File: src/rtl/ricevitore_rdy_ack_pkg.sv
`default_nettype none
// ============================================================================
// Module  : ricevitore_rdy_ack_pkg
// Purpose : Shared defaults and a pointer-width helper for the two-phase
//           RDY/ACK receiver.
// Contents: DEF_N, DEF_DEPTH, DEF_CW default parameter values;
//           ptr_w() returns log2(depth), minimum 1, used to size head/tail.
// Revision: 1.0 - initial release
// ============================================================================
package ricevitore_rdy_ack_pkg;

  localparam int DEF_N     = 32;
  localparam int DEF_DEPTH = 2;
  localparam int DEF_CW    = 2;

  // Smallest w with 2^w >= depth. For a power-of-2 depth this is exactly
  // log2(depth), so a w-bit pointer wraps modulo depth with no extra logic.
  function automatic int ptr_w(input int depth);
    int w;
    w = 0;
    while ((1 << w) < depth) w++;
    return (w < 1) ? 1 : w;
  endfunction

endpackage
`default_nettype wire

File: src/rtl/ricevitore_rdy_ack_ind.sv
`default_nettype none
// ============================================================================
// Module  : ind_transizione
// Purpose : 1-bit transition indicator. Each cycle with enable high flips the
//           output level; reset returns it to 0.
// Ports   : clock  - system clock
//           reset  - asynchronous active-high reset
//           enable - flip the level on this rising edge
//           level  - current indicator level
// Revision: 1.0 - initial release
// ============================================================================
module ind_transizione (
  input  logic clock,
  input  logic reset,
  input  logic enable,
  output logic level
);

  logic r_level;

  always_ff @(posedge clock or posedge reset) begin
    if (reset) begin
      r_level <= 1'b0;
    end else if (enable) begin
      r_level <= ~r_level;
    end
  end

  assign level = r_level;

endmodule
`default_nettype wire

File: src/rtl/ricevitore_rdy_ack.sv
`default_nettype none
// ============================================================================
// Module  : ricevitore_rdy_ack
// Purpose : Receiving end of a two-phase RDY/ACK channel. Each level change
//           on rdy_in carries one word; the word is stored in a circular
//           buffer and ack_out flips to release the sender. Buffered words
//           are offered to the consumer through a valid/take interface.
// Ports   : clock, reset     - clock, asynchronous active-high reset
//           in_data, rdy_in  - sender word and RDY transition indicator
//           ack_out          - ACK transition indicator back to the sender
//           out_data         - oldest buffered word (0 when empty)
//           out_valid        - buffer not empty
//           out_take         - consumer pops the head word this cycle
//           count            - occupied slots, 0..DEPTH
// Revision: 1.0 - initial release
// ============================================================================
module ricevitore_rdy_ack
  import ricevitore_rdy_ack_pkg::*;
#(
  parameter int N     = DEF_N,
  parameter int DEPTH = DEF_DEPTH,
  parameter int CW    = DEF_CW
) (
  input  logic          clock,
  input  logic          reset,
  input  logic [N-1:0]  in_data,
  input  logic          rdy_in,
  output logic          ack_out,
  output logic [N-1:0]  out_data,
  output logic          out_valid,
  input  logic          out_take,
  output logic [CW-1:0] count
);

  localparam int          PW     = ptr_w(DEPTH);
  localparam logic [CW-1:0] C_FULL = CW'(DEPTH);
  localparam logic [CW-1:0] C_ONE  = CW'(1);
  localparam logic [PW-1:0] C_PONE = PW'(1);

  logic [N-1:0]  r_mem [DEPTH];
  logic [PW-1:0] r_head;
  logic [PW-1:0] r_tail;
  logic [CW-1:0] r_count;
  logic          r_rdy_seen;

  logic w_pending;
  logic w_pop;
  logic w_accept;

  // A message is pending while the sender's level differs from the last
  // level we consumed; an even number of toggles therefore looks like none.
  assign w_pending = rdy_in ^ r_rdy_seen;
  assign w_pop     = out_take & (r_count != '0);
  // Full buffer still accepts if the head is popped on the same edge.
  assign w_accept  = w_pending & ((r_count != C_FULL) | out_take);

  always_ff @(posedge clock or posedge reset) begin
    if (reset) begin
      r_rdy_seen <= 1'b0;
      r_head     <= '0;
      r_tail     <= '0;
      r_count    <= '0;
    end else begin
      if (w_accept) begin
        r_rdy_seen <= rdy_in;
        r_tail     <= r_tail + C_PONE;
      end
      if (w_pop) begin
        r_head <= r_head + C_PONE;
      end
      case ({w_accept, w_pop})
        2'b10:   r_count <= r_count + C_ONE;
        2'b01:   r_count <= r_count - C_ONE;
        default: r_count <= r_count;
      endcase
    end
  end

  // Storage needs no reset: out_data is gated by count, so stale words are
  // never observable.
  always_ff @(posedge clock) begin
    if (w_accept) begin
      r_mem[r_tail] <= in_data;
    end
  end

  ind_transizione u_ack (
    .clock  (clock),
    .reset  (reset),
    .enable (w_accept),
    .level  (ack_out)
  );

  assign count     = r_count;
  assign out_valid = (r_count != '0);
  assign out_data  = (r_count != '0) ? r_mem[r_head] : '0;

endmodule
`default_nettype wire

File: config.mk
export PLATFORM = ihp-sg13g2
export DESIGN_NAME = ricevitore_rdy_ack
export DESIGN_NICKNAME = d
export VERILOG_FILES = /design/src/rtl/ricevitore_rdy_ack_pkg.sv /design/src/rtl/ricevitore_rdy_ack_ind.sv /design/src/rtl/ricevitore_rdy_ack.sv
export SDC_FILE = /design/constraint.sdc
export NUM_CORES = 1
export LEC_CHECK = 0
export ABC_CLOCK_PERIOD_IN_PS = 1400
export BUFFER_PORTS_ARGS = -buffer_cell sg13g2_buf_2
export CAP_MARGIN = 20
export CORE_ASPECT_RATIO = 2
export CORE_MARGIN = 18
export CORE_UTILIZATION = 59
export DETAILED_ROUTE_END_ITERATION = 7
export PLACE_DENSITY = 0.95
export SLEW_MARGIN = 15
export SYNTH_ARGS = -nofsm -noshare
export SYNTH_HDL_FRONTEND = slang
export SYNTH_SLANG_ARGS = --single-unit
File: constraint.sdc
create_clock -name clock -period 1.4 [get_ports clock]
set_input_delay 0.07 -clock clock [delete_from_list [all_inputs] [get_ports clock]]
set_output_delay 0.07 -clock clock [all_outputs]
set_load 0.1 [all_outputs]
# After elaboration in Yosys (flattened, before gate mapping)
# Memories as Yosys holds them, arrays and structs flattened.
# Index checks and enable logic that the tools add are counted.
[totals]
ff_bits = 6
latch_bits = 0
mem_bits_rw = 64
romBits = 0
inputBits = 36
out_inout_bits = 36
n_memories = 1
[memory_table]
columns = ["memory", "words", "word_bits", "read_ports", "rd_clocked_by_memory_dff", "wr", "line_no", "source"]
rows = [
  ["r_mem", 2, 32, 1, 0, 1, "ricevitore_rdy_ack.sv:40", "logic [N-1:0] r_mem [DEPTH];"],
]
[classes]
add_sub_neg = 4
multipliers = 0
div_mod_pow = 0
order_cmp = 0
eq_ne = 3
shift = 0
muxes = 4
n_bitwise = 5
n_reduce_logical = 2
[op_table]
columns = ["cell", "count"]
rows = [
  ["$mux 32", 1],
  ["$pmux 2 s2", 1],
  ["$reduce_bool 2->1", 2],
  ["$add 1x1->1 const B", 2],
  ["$add 2x1->2 const B", 1],
  ["$and 1x1->1", 2],
  ["$eq 2x1->1 const B", 1],
  ["$eq 2x2->1 const B", 1],
  ["$mux 1", 2],
  ["$ne 2x2->1 const B", 1],
  ["$sub 2x1->2 const B", 1],
  ["$not 1->1", 1],
  ["$or 1x1->1", 1],
  ["$xor 1x1->1", 1],
]

# Depth between registers and ports, before layout
# Gate-level depths: netlist of run 1.
[depth]
ltp_word = 5
ltp_mapped = 5

# Cells and area by module
# A second synthesis of run 1 with hierarchy kept.
[hier_totals]
cells_unflattened = 280
area_unflattened_um2 = 6065.5
[modules_own_cells]
columns = ["mod", "instances", "cells_each", "area_each_um2"]
rows = [
  ["ricevitore_rdy_ack", 1, 277, 5996.6],
  ["ind_transizione", 1, 3, 68.9],
]

# Worst setup path before layout of run 1
# No wires, ideal clock.
[synth_timing]
path_kind = "flip-flop to output port"
startpoint = "reg r_count[0] (netlist: count[0])"
endpoint = "out out_data[1]"
arrival_time_ns = 1.534
required_time_ns = 1.330
slack_ns = -0.204
stages_incl_launch_ff = 4
n_path_buf = 1
path_cell_list = "dfrbpq_1 -> nor2_1 -> buf_1 -> a21oi_1"
[synth_between]
elab_chain_cells = 2
[synth_lines]
columns = ["element", "line_no", "source"]
rows = [
  ["from (decl)", "ricevitore_rdy_ack.sv:43", "logic [CW-1:0] r_count;"],
  ["from (signal assigned)", "ricevitore_rdy_ack.sv:72", "2'b10: r_count <= r_count + C_ONE;"],
  ["from (signal assigned)", "ricevitore_rdy_ack.sv:73", "2'b01: r_count <= r_count - C_ONE;"],
  ["from (signal assigned)", "ricevitore_rdy_ack.sv:74", "default: r_count <= r_count;"],
  ["$reduce_bool 2->1", "ricevitore_rdy_ack.sv:96", "assign out_data = (r_count != '0) ? r_mem[r_head] : '0;"],
  ["$mux 32", "ricevitore_rdy_ack.sv:96", ""],
  ["to (decl)", "ricevitore_rdy_ack.sv:29", "output logic [N-1:0] out_data,"],
]
# Every way passes these cells.

# Worst setup path after layout of run 1
[layout_timing]
startpoint = "reg r_head"
endpoint = "out out_data[8]"
[layout_between]
elab_chain_cells = 2
[layout_lines]
columns = ["element", "line_no", "source"]
rows = [
  ["from (decl)", "ricevitore_rdy_ack.sv:41", "logic [PW-1:0] r_head;"],
  ["from (signal assigned)", "ricevitore_rdy_ack.sv:69", "r_head <= r_head + C_PONE;"],
  ["$mem_v2 2x32", "--", ""],
  ["$mux 32", "ricevitore_rdy_ack.sv:96", ""],
]
# Every way passes these cells.

==> out/results.ini, run 1 <==
[outcome]
status=finished with violations
violations=fanout limit

[synthesis]
seq_area_frac_synth_pct=56.32
synth_common_cells=dfrbpq_1, mux2_1, a21oi_1
synthesis.yosys.warnings=1
synthesis.area_mm2=0.006089
syn-instance-count=276
ys_types=20
ys.flop_type=dfrbpq_1
synth.avg_cell_area_um2=22.06
synth.area.top_cells=dfrbpq_1, mux2_1, a21oi_1, nand2b_1, buf_16
synth_top_area_share_pct=56.32
synth_most_common_cell=dfrbpq_1
yosys_register_bits=70
yosysTopAreaCell=dfrbpq_1

[place]
dp.cells=422
hpwl_mm=8.741
io_buffers=71
place.gp.congestion=0.4893
dp_slack_ps=194.9

[timing]
fin_worst_skew_ps=5.496
finalMaxSlewViolations=0
drv_fanout=1
max_freq_mhz=752.7
final_hold_viol_count=0
worst_pin_slew_ps=226.2
slew_headroom_pct=90.98
final.setup.worst_slack_ps=71.45
post-route-min-period_ps=1329
fin_crit_sh_pct=94.90
setup_viol=0

[clock_tree]
root_buffer=buf_8
cts_buffers=17
clock_latency_ps=290
cts_buffer_depth=2
htreeDepth=4
cts_tree=done
cts.sink_count=70
path_clk_slew_ps=30

[worst_setup_path]
crit_arrival_ps=1260
endpoint_kind=output port
critPathSlowestCell=dfrbpq_2
critPathMaxStageDelay_ps=220
cp_cell_sequence=buf_1, buf_1, nand2_1, a21oi_1, buf_4
cp-start-kind=register
rr_worst_depth=5
crit_top_cell=buf_1
crit_type=reg2out
worstPathRequired_ps=1330
cp_max_fo=8

[floorplan]
die_x_um=107.8
coreArea_mm2=0.01000
die_area_mm2=0.01937
dieHeight_um=179.7
row_count=37
tapCellCount=0
initial_core_util_pct=60.87
ios=72

[routing]
final_antenna_net_count=0
drtIter0Drc=229
wire_per_inst_um=27.13
drt_wl_total_mm=13.05
viasPerCell=5.420
wl_metal4_um=405
metal2_length_mm=8.296
drc=0
metal3WireLength_mm=4.348
first_pass_iters=4
num_vias=2607

[min_path]
min_path_cells=2
hp-class=in2reg

[global_route]
grt_pass1_wl_mm=19.81
antenna_found_initial=0
grt_max_degree=17
grt_pass1_vias=2770
grt.total_usage_pct=9.827
grt_overflow=0

[run]
cap_violations=0

[layout]
fin_cells=481
final_nets=509
area_delta_synth_final_pct=39.24
multi_input_area_mm2=0.002239
fillers=307
antenna_cells=0
drive_above_1_share_pct=21.83
regArea_mm2=0.003431
finalCoreUtilization_pct=84.76

[what timing repair did]
| item | in CTS | in global routing |
|---|---|---|
| resized for setup | 4 | 18 |
| endpoints found under the hold margin | 64 | 0 |
| hold buffers | 32 | 0 |
| endpoints found under the setup margin | 4 | 25 |
| setup buffers | 0 | 0 |
[worst max-delay path, delay by kind of cell (launching register included)]
kind / cells / cell delay, ps
AO/OA/AOI/OAI: 1 / 100
buffers and inverters: 3 / 540
AND/OR/NAND/NOR: 1 / 100
flip-flops: 1 / 220
[stage by stage]
| stage | hold slack (ps) | TNS, ps | area (µm²) |
|---|---|---|---|
| floorplan | 199.1 | -6117 | 6546 |
| global placement | 266.9 | 0 | 7040 |
| detailed placement | 269.4 | 0 | 7040 |
| CTS | 4.468 | 0 | 8388 |
| global route | 5.360 | -25.87 | 8479 |
| finish | 32.30 | 0 | 8479 |
[final cells by class]
cell class | instances | area share [%]
Clock buffer | 17 | 8.838
Clock inverter | 10 | 0.6420
Inverter | 4 | 0.2568
Multi-Input combinational cell | 183 | 26.41
Sequential cell | 70 | 40.47
Tie cell | 64 | 5.478
Timing Repair Buffer | 133 | 17.91
[state kept, by name (all words and copies together), names as in the netlist]
name / flops
r_head: 1
r_mem: 64
u_ack.level: 1
r_tail: 1
count: 2
r_rdy_seen: 1
[cells in the final DEF, fill, tap and decap left out, types with 14 or more instances in the layout]
cell type / n
dfrbpq_1: 69
a21oi_1: 34
tiehi: 64
buf_2: 70
nand2_1: 33
buf_16: 16
nand2b_1: 33
dlygate4sd3_1: 32
inv_1: 14
mux2_1: 65
buf_1: 16
[routing by layer]
| layer | part of all wire [%] | vias to the layer above | track usage [%] |
|---|---|---|---|
| Metal5 | 0 | - | 0 |
| Metal4 | 3.1 | 0 | 0 |
| Metal3 | 33 | 71 | 12.04 |
| Metal2 | 64 | 1199 | 29.02 |
| Metal1 | - | 1337 | - |
[path summary, 6_finish.rpt]
path / start / endpoint / slack [ps]
setup / recovery: r_head$_DFFE_PP0P_ / out_data[8] / 70
hold / removal: rdy_in / r_rdy_seen$_DFFE_PP0P_ / 30
setup reg to reg: count[1]$_DFFE_PP0P_ / r_mem[0][19]$_DFFE_PP_ / 140
hold reg to reg: u_ack.level$_DFFE_PP0P_ / u_ack.level$_DFFE_PP0P_ / 280
max in group asynchronous: reset / r_head$_DFFE_PP0P_ / 1270
min in group asynchronous: reset / r_rdy_seen$_DFFE_PP0P_ / 110
[logic make-up after synthesis]
group | after synthesis | share of synthesized area, %
muxes | 65 | 19.37
AOI/OAI and AO/OA | 40 | 6.377
DFF | 70 | 56.32
xor gates and xnor gates | 4 | 0.9535
buffers and inverters | 22 | 6.794
other | 1 | 0.1192
and+or+nand+nor | 74 | 10.07
Power of run 1 is left out: the tool's default activity adds up to more than one toggle a clock period on the data nets, which glitch-free logic cannot reach.
==> inputs of run 2 (changes only) <==
--- a/config.mk
+++ b/config.mk
@@ -5,14 +5,14 @@
 export SDC_FILE = /design/constraint.sdc
 export NUM_CORES = 1
 export LEC_CHECK = 0
-export ABC_CLOCK_PERIOD_IN_PS = 1400
+export ABC_CLOCK_PERIOD_IN_PS = 1070
 export BUFFER_PORTS_ARGS = -buffer_cell sg13g2_buf_2
 export CAP_MARGIN = 20
 export CORE_ASPECT_RATIO = 2
 export CORE_MARGIN = 18
-export CORE_UTILIZATION = 59
+export CORE_UTILIZATION = 50
 export DETAILED_ROUTE_END_ITERATION = 7
-export PLACE_DENSITY = 0.95
+export PLACE_DENSITY = 0.89
 export SLEW_MARGIN = 15
 export SYNTH_ARGS = -nofsm -noshare
 export SYNTH_HDL_FRONTEND = slang
==> constraint.sdc (replaced) <==
create_clock -name clock -period 1.07 [get_ports clock]
set_input_delay 0.0535 -clock clock [delete_from_list [all_inputs] [get_ports clock]]
set_output_delay 0.0535 -clock clock [all_outputs]
set_load 0.1 [all_outputs]
==> out/results.ini, run 2 (synthesis results as in run 1) <==
[place]
io_buffers=71  ; unchanged
placed_area_mm2=0.008446  ; was 0.007040 mm²
hpwl_mm=9.603  ; was 8.741 mm
place.gp.congestion=0.4796  ; was 0.4893

[routing]
viasPerCell=6.159  ; was 5.420
metal3WireLength_mm=6.488  ; was 4.348 mm
drc=0  ; unchanged
wire_per_inst_um=38.26  ; was 27.13 µm
wl_metal4_mm=1.722  ; was 405 µm
first_pass_iters=4  ; unchanged
metal2_length_mm=11.49  ; was 8.296 mm
drt_wl_total_mm=19.70  ; was 13.05 mm
num_vias=3172  ; was 2,607
drtIter0Drc=265  ; was 229
final_antenna_net_count=0  ; unchanged

[layout]
final_nets=538  ; was 509
fillers=250  ; was 307
drive_above_1_share_pct=35.15  ; was 21.83%
antenna_cells=0  ; unchanged
area_delta_synth_final_pct=76.70  ; was 39.24%
top_register=r_mem  ; unchanged
final_cell_mix=dfrbpq_1, mux2_1, tiehi, buf_16, buf_2  ; was buf_2, dfrbpq_1, mux2_1, tiehi, a21oi_1
layout_commonest_cell=dfrbpq_1  ; was buf_2
final_area_mm2=0.01076  ; was 0.008479 mm²
largest_reg_flops=64  ; unchanged
finalCoreUtilization_pct=89.28  ; was 84.76%

[global_route]
grt.total_usage_pct=11.23  ; was 9.827%
antenna_found_initial=0  ; unchanged
grt_max_degree=17  ; unchanged
grt_overflow=0  ; unchanged
grt_pass1_wl_mm=25.02  ; was 19.81 mm
grt_pass1_vias=3079  ; was 2,770

[worst_setup_path]
critPathSlowestCell=a221oi_1  ; was dfrbpq_2
cp_max_fo=7  ; was 8
endpoint_kind=register  ; was output port
crit_type=reg2reg  ; was reg2out
cp-start-kind=register  ; unchanged
cp_cell_sequence=nand2b_2, a221oi_1, buf_4, buf_1, mux2_1  ; was buf_1, buf_1, nand2_1, a21oi_1, buf_4
worstPathRequired_ps=1240  ; was 1330 ps
critPathMaxStageDelay_ps=220  ; about the same
crit_arrival_ps=1350  ; was 1260 ps

[floorplan]
initial_core_util_pct=50.53  ; was 60.87%
die_x_um=114.0  ; was 107.8 µm
tapCellCount=0  ; unchanged
dieHeight_um=192.1  ; was 179.7 µm
coreArea_mm2=0.01205  ; was 0.01000 mm²
die_area_mm2=0.02190  ; was 0.01937 mm²
ios=72  ; unchanged
row_count=41  ; was 37

[timing]
drv_fanout=1  ; unchanged
slew_headroom_pct=90.81  ; was 90.98%
fin_crit_sh_pct=110.2
post-route-min-period_ps=1179
max_freq_mhz=848.4
setup_tns_ps=-5564  ; was 0 ps
setup_viol=94  ; was 0
rsz0062_at_grt=yes
fin_worst_skew_ps=6.798  ; was 5.496 ps
final.setup.worst_slack_ps=-108.7  ; was 71.45 ps
finalMaxSlewViolations=0  ; unchanged
worst_pin_slew_ps=230.5  ; was 226.2 ps
final_hold_viol_count=0  ; unchanged

[clock_tree]
htreeDepth=4  ; unchanged
cts_buffers=17  ; unchanged
path_clk_slew_ps=30  ; about the same
cts.sink_count=70  ; unchanged
clock_latency_ps=300  ; was 290 ps
root_buffer=buf_8  ; unchanged
cts_buffer_depth=2  ; unchanged
cts_tree=done  ; unchanged

[run]
cap_violations=0  ; unchanged

[min_path]
hp-class=in2async  ; was in2reg

[outcome]
violations=fanout limit, setup timing  ; was fanout limit
status=finished with violations  ; unchanged

run 2: worst max-delay path: cells and delay by family (launching register included):
family,cells,cell delay (ps)
simple gates,1,140
buf+inv,2,330
mux,1,170
flops,1,190
compound gates,1,220
run 2: timing repair:
item	4_1_cts	5_1_grt
setup endpoints to repair	66	95
hold endpoints to repair	66	0
pin swaps	11	15
hold buffers	34	0
setup buffers	16	8
gates resized for setup	42	38
run 2: path summary, 6_finish.rpt:
path | start | endpoint | slack (ps) | depth (start not counted)
max reg2reg | r_rdy_seen$_DFFE_PP0P_ | r_mem[1][3]$_DFFE_PP_ | -110 | 5
max | r_rdy_seen$_DFFE_PP0P_ | r_mem[1][3]$_DFFE_PP_ | -110 | 5
min in group clock | rdy_in | count[1]$_DFFE_PP0P_ | 110 | 3
min | reset | count[0]$_DFFE_PP0P_ | 110 | 2
min reg2reg | u_ack.level$_DFFE_PP0P_ | u_ack.level$_DFFE_PP0P_ | 300 | 1
max in group asynchronous | reset | r_head$_DFFE_PP0P_ | 940 | 2
run 2: area by class of cell:
cell class / instances / area (µm²) / share of cell area [%]
Timing Repair Buffer: 162 / 3514 / 32.66
Sequential cell: 70 / 3435 / 31.92
Multi-Input combinational cell: 183 / 2471 / 22.97
Clock buffer: 22 / 785.6 / 7.302
Tie cell: 64 / 464.5 / 4.317
Clock inverter: 10 / 54.43 / 0.5059
Inverter: 4 / 34.47 / 0.3204
run 2: per-layer routing:
layer	up-vias	share of wire, %	global-route usage (%)
Metal3	164	33	12.95
Metal5	-	0	0
Metal2	1612	58	33.66
Metal1	1396	-	-
Metal4	0	8.7	0.5100
run 2: metrics by stage:
step	cells	hold WS (ps)	setup WS, ps
finish	515	107.0	-108.7
CTS	508	39.22	-77.12
floorplan	339	182.6	-66.96
detailed placement	426	255.9	-9.661
global route	515	95.35	-185.3
global placement	426	250.3	4.876
Power of run 2 is left out for the same reason.
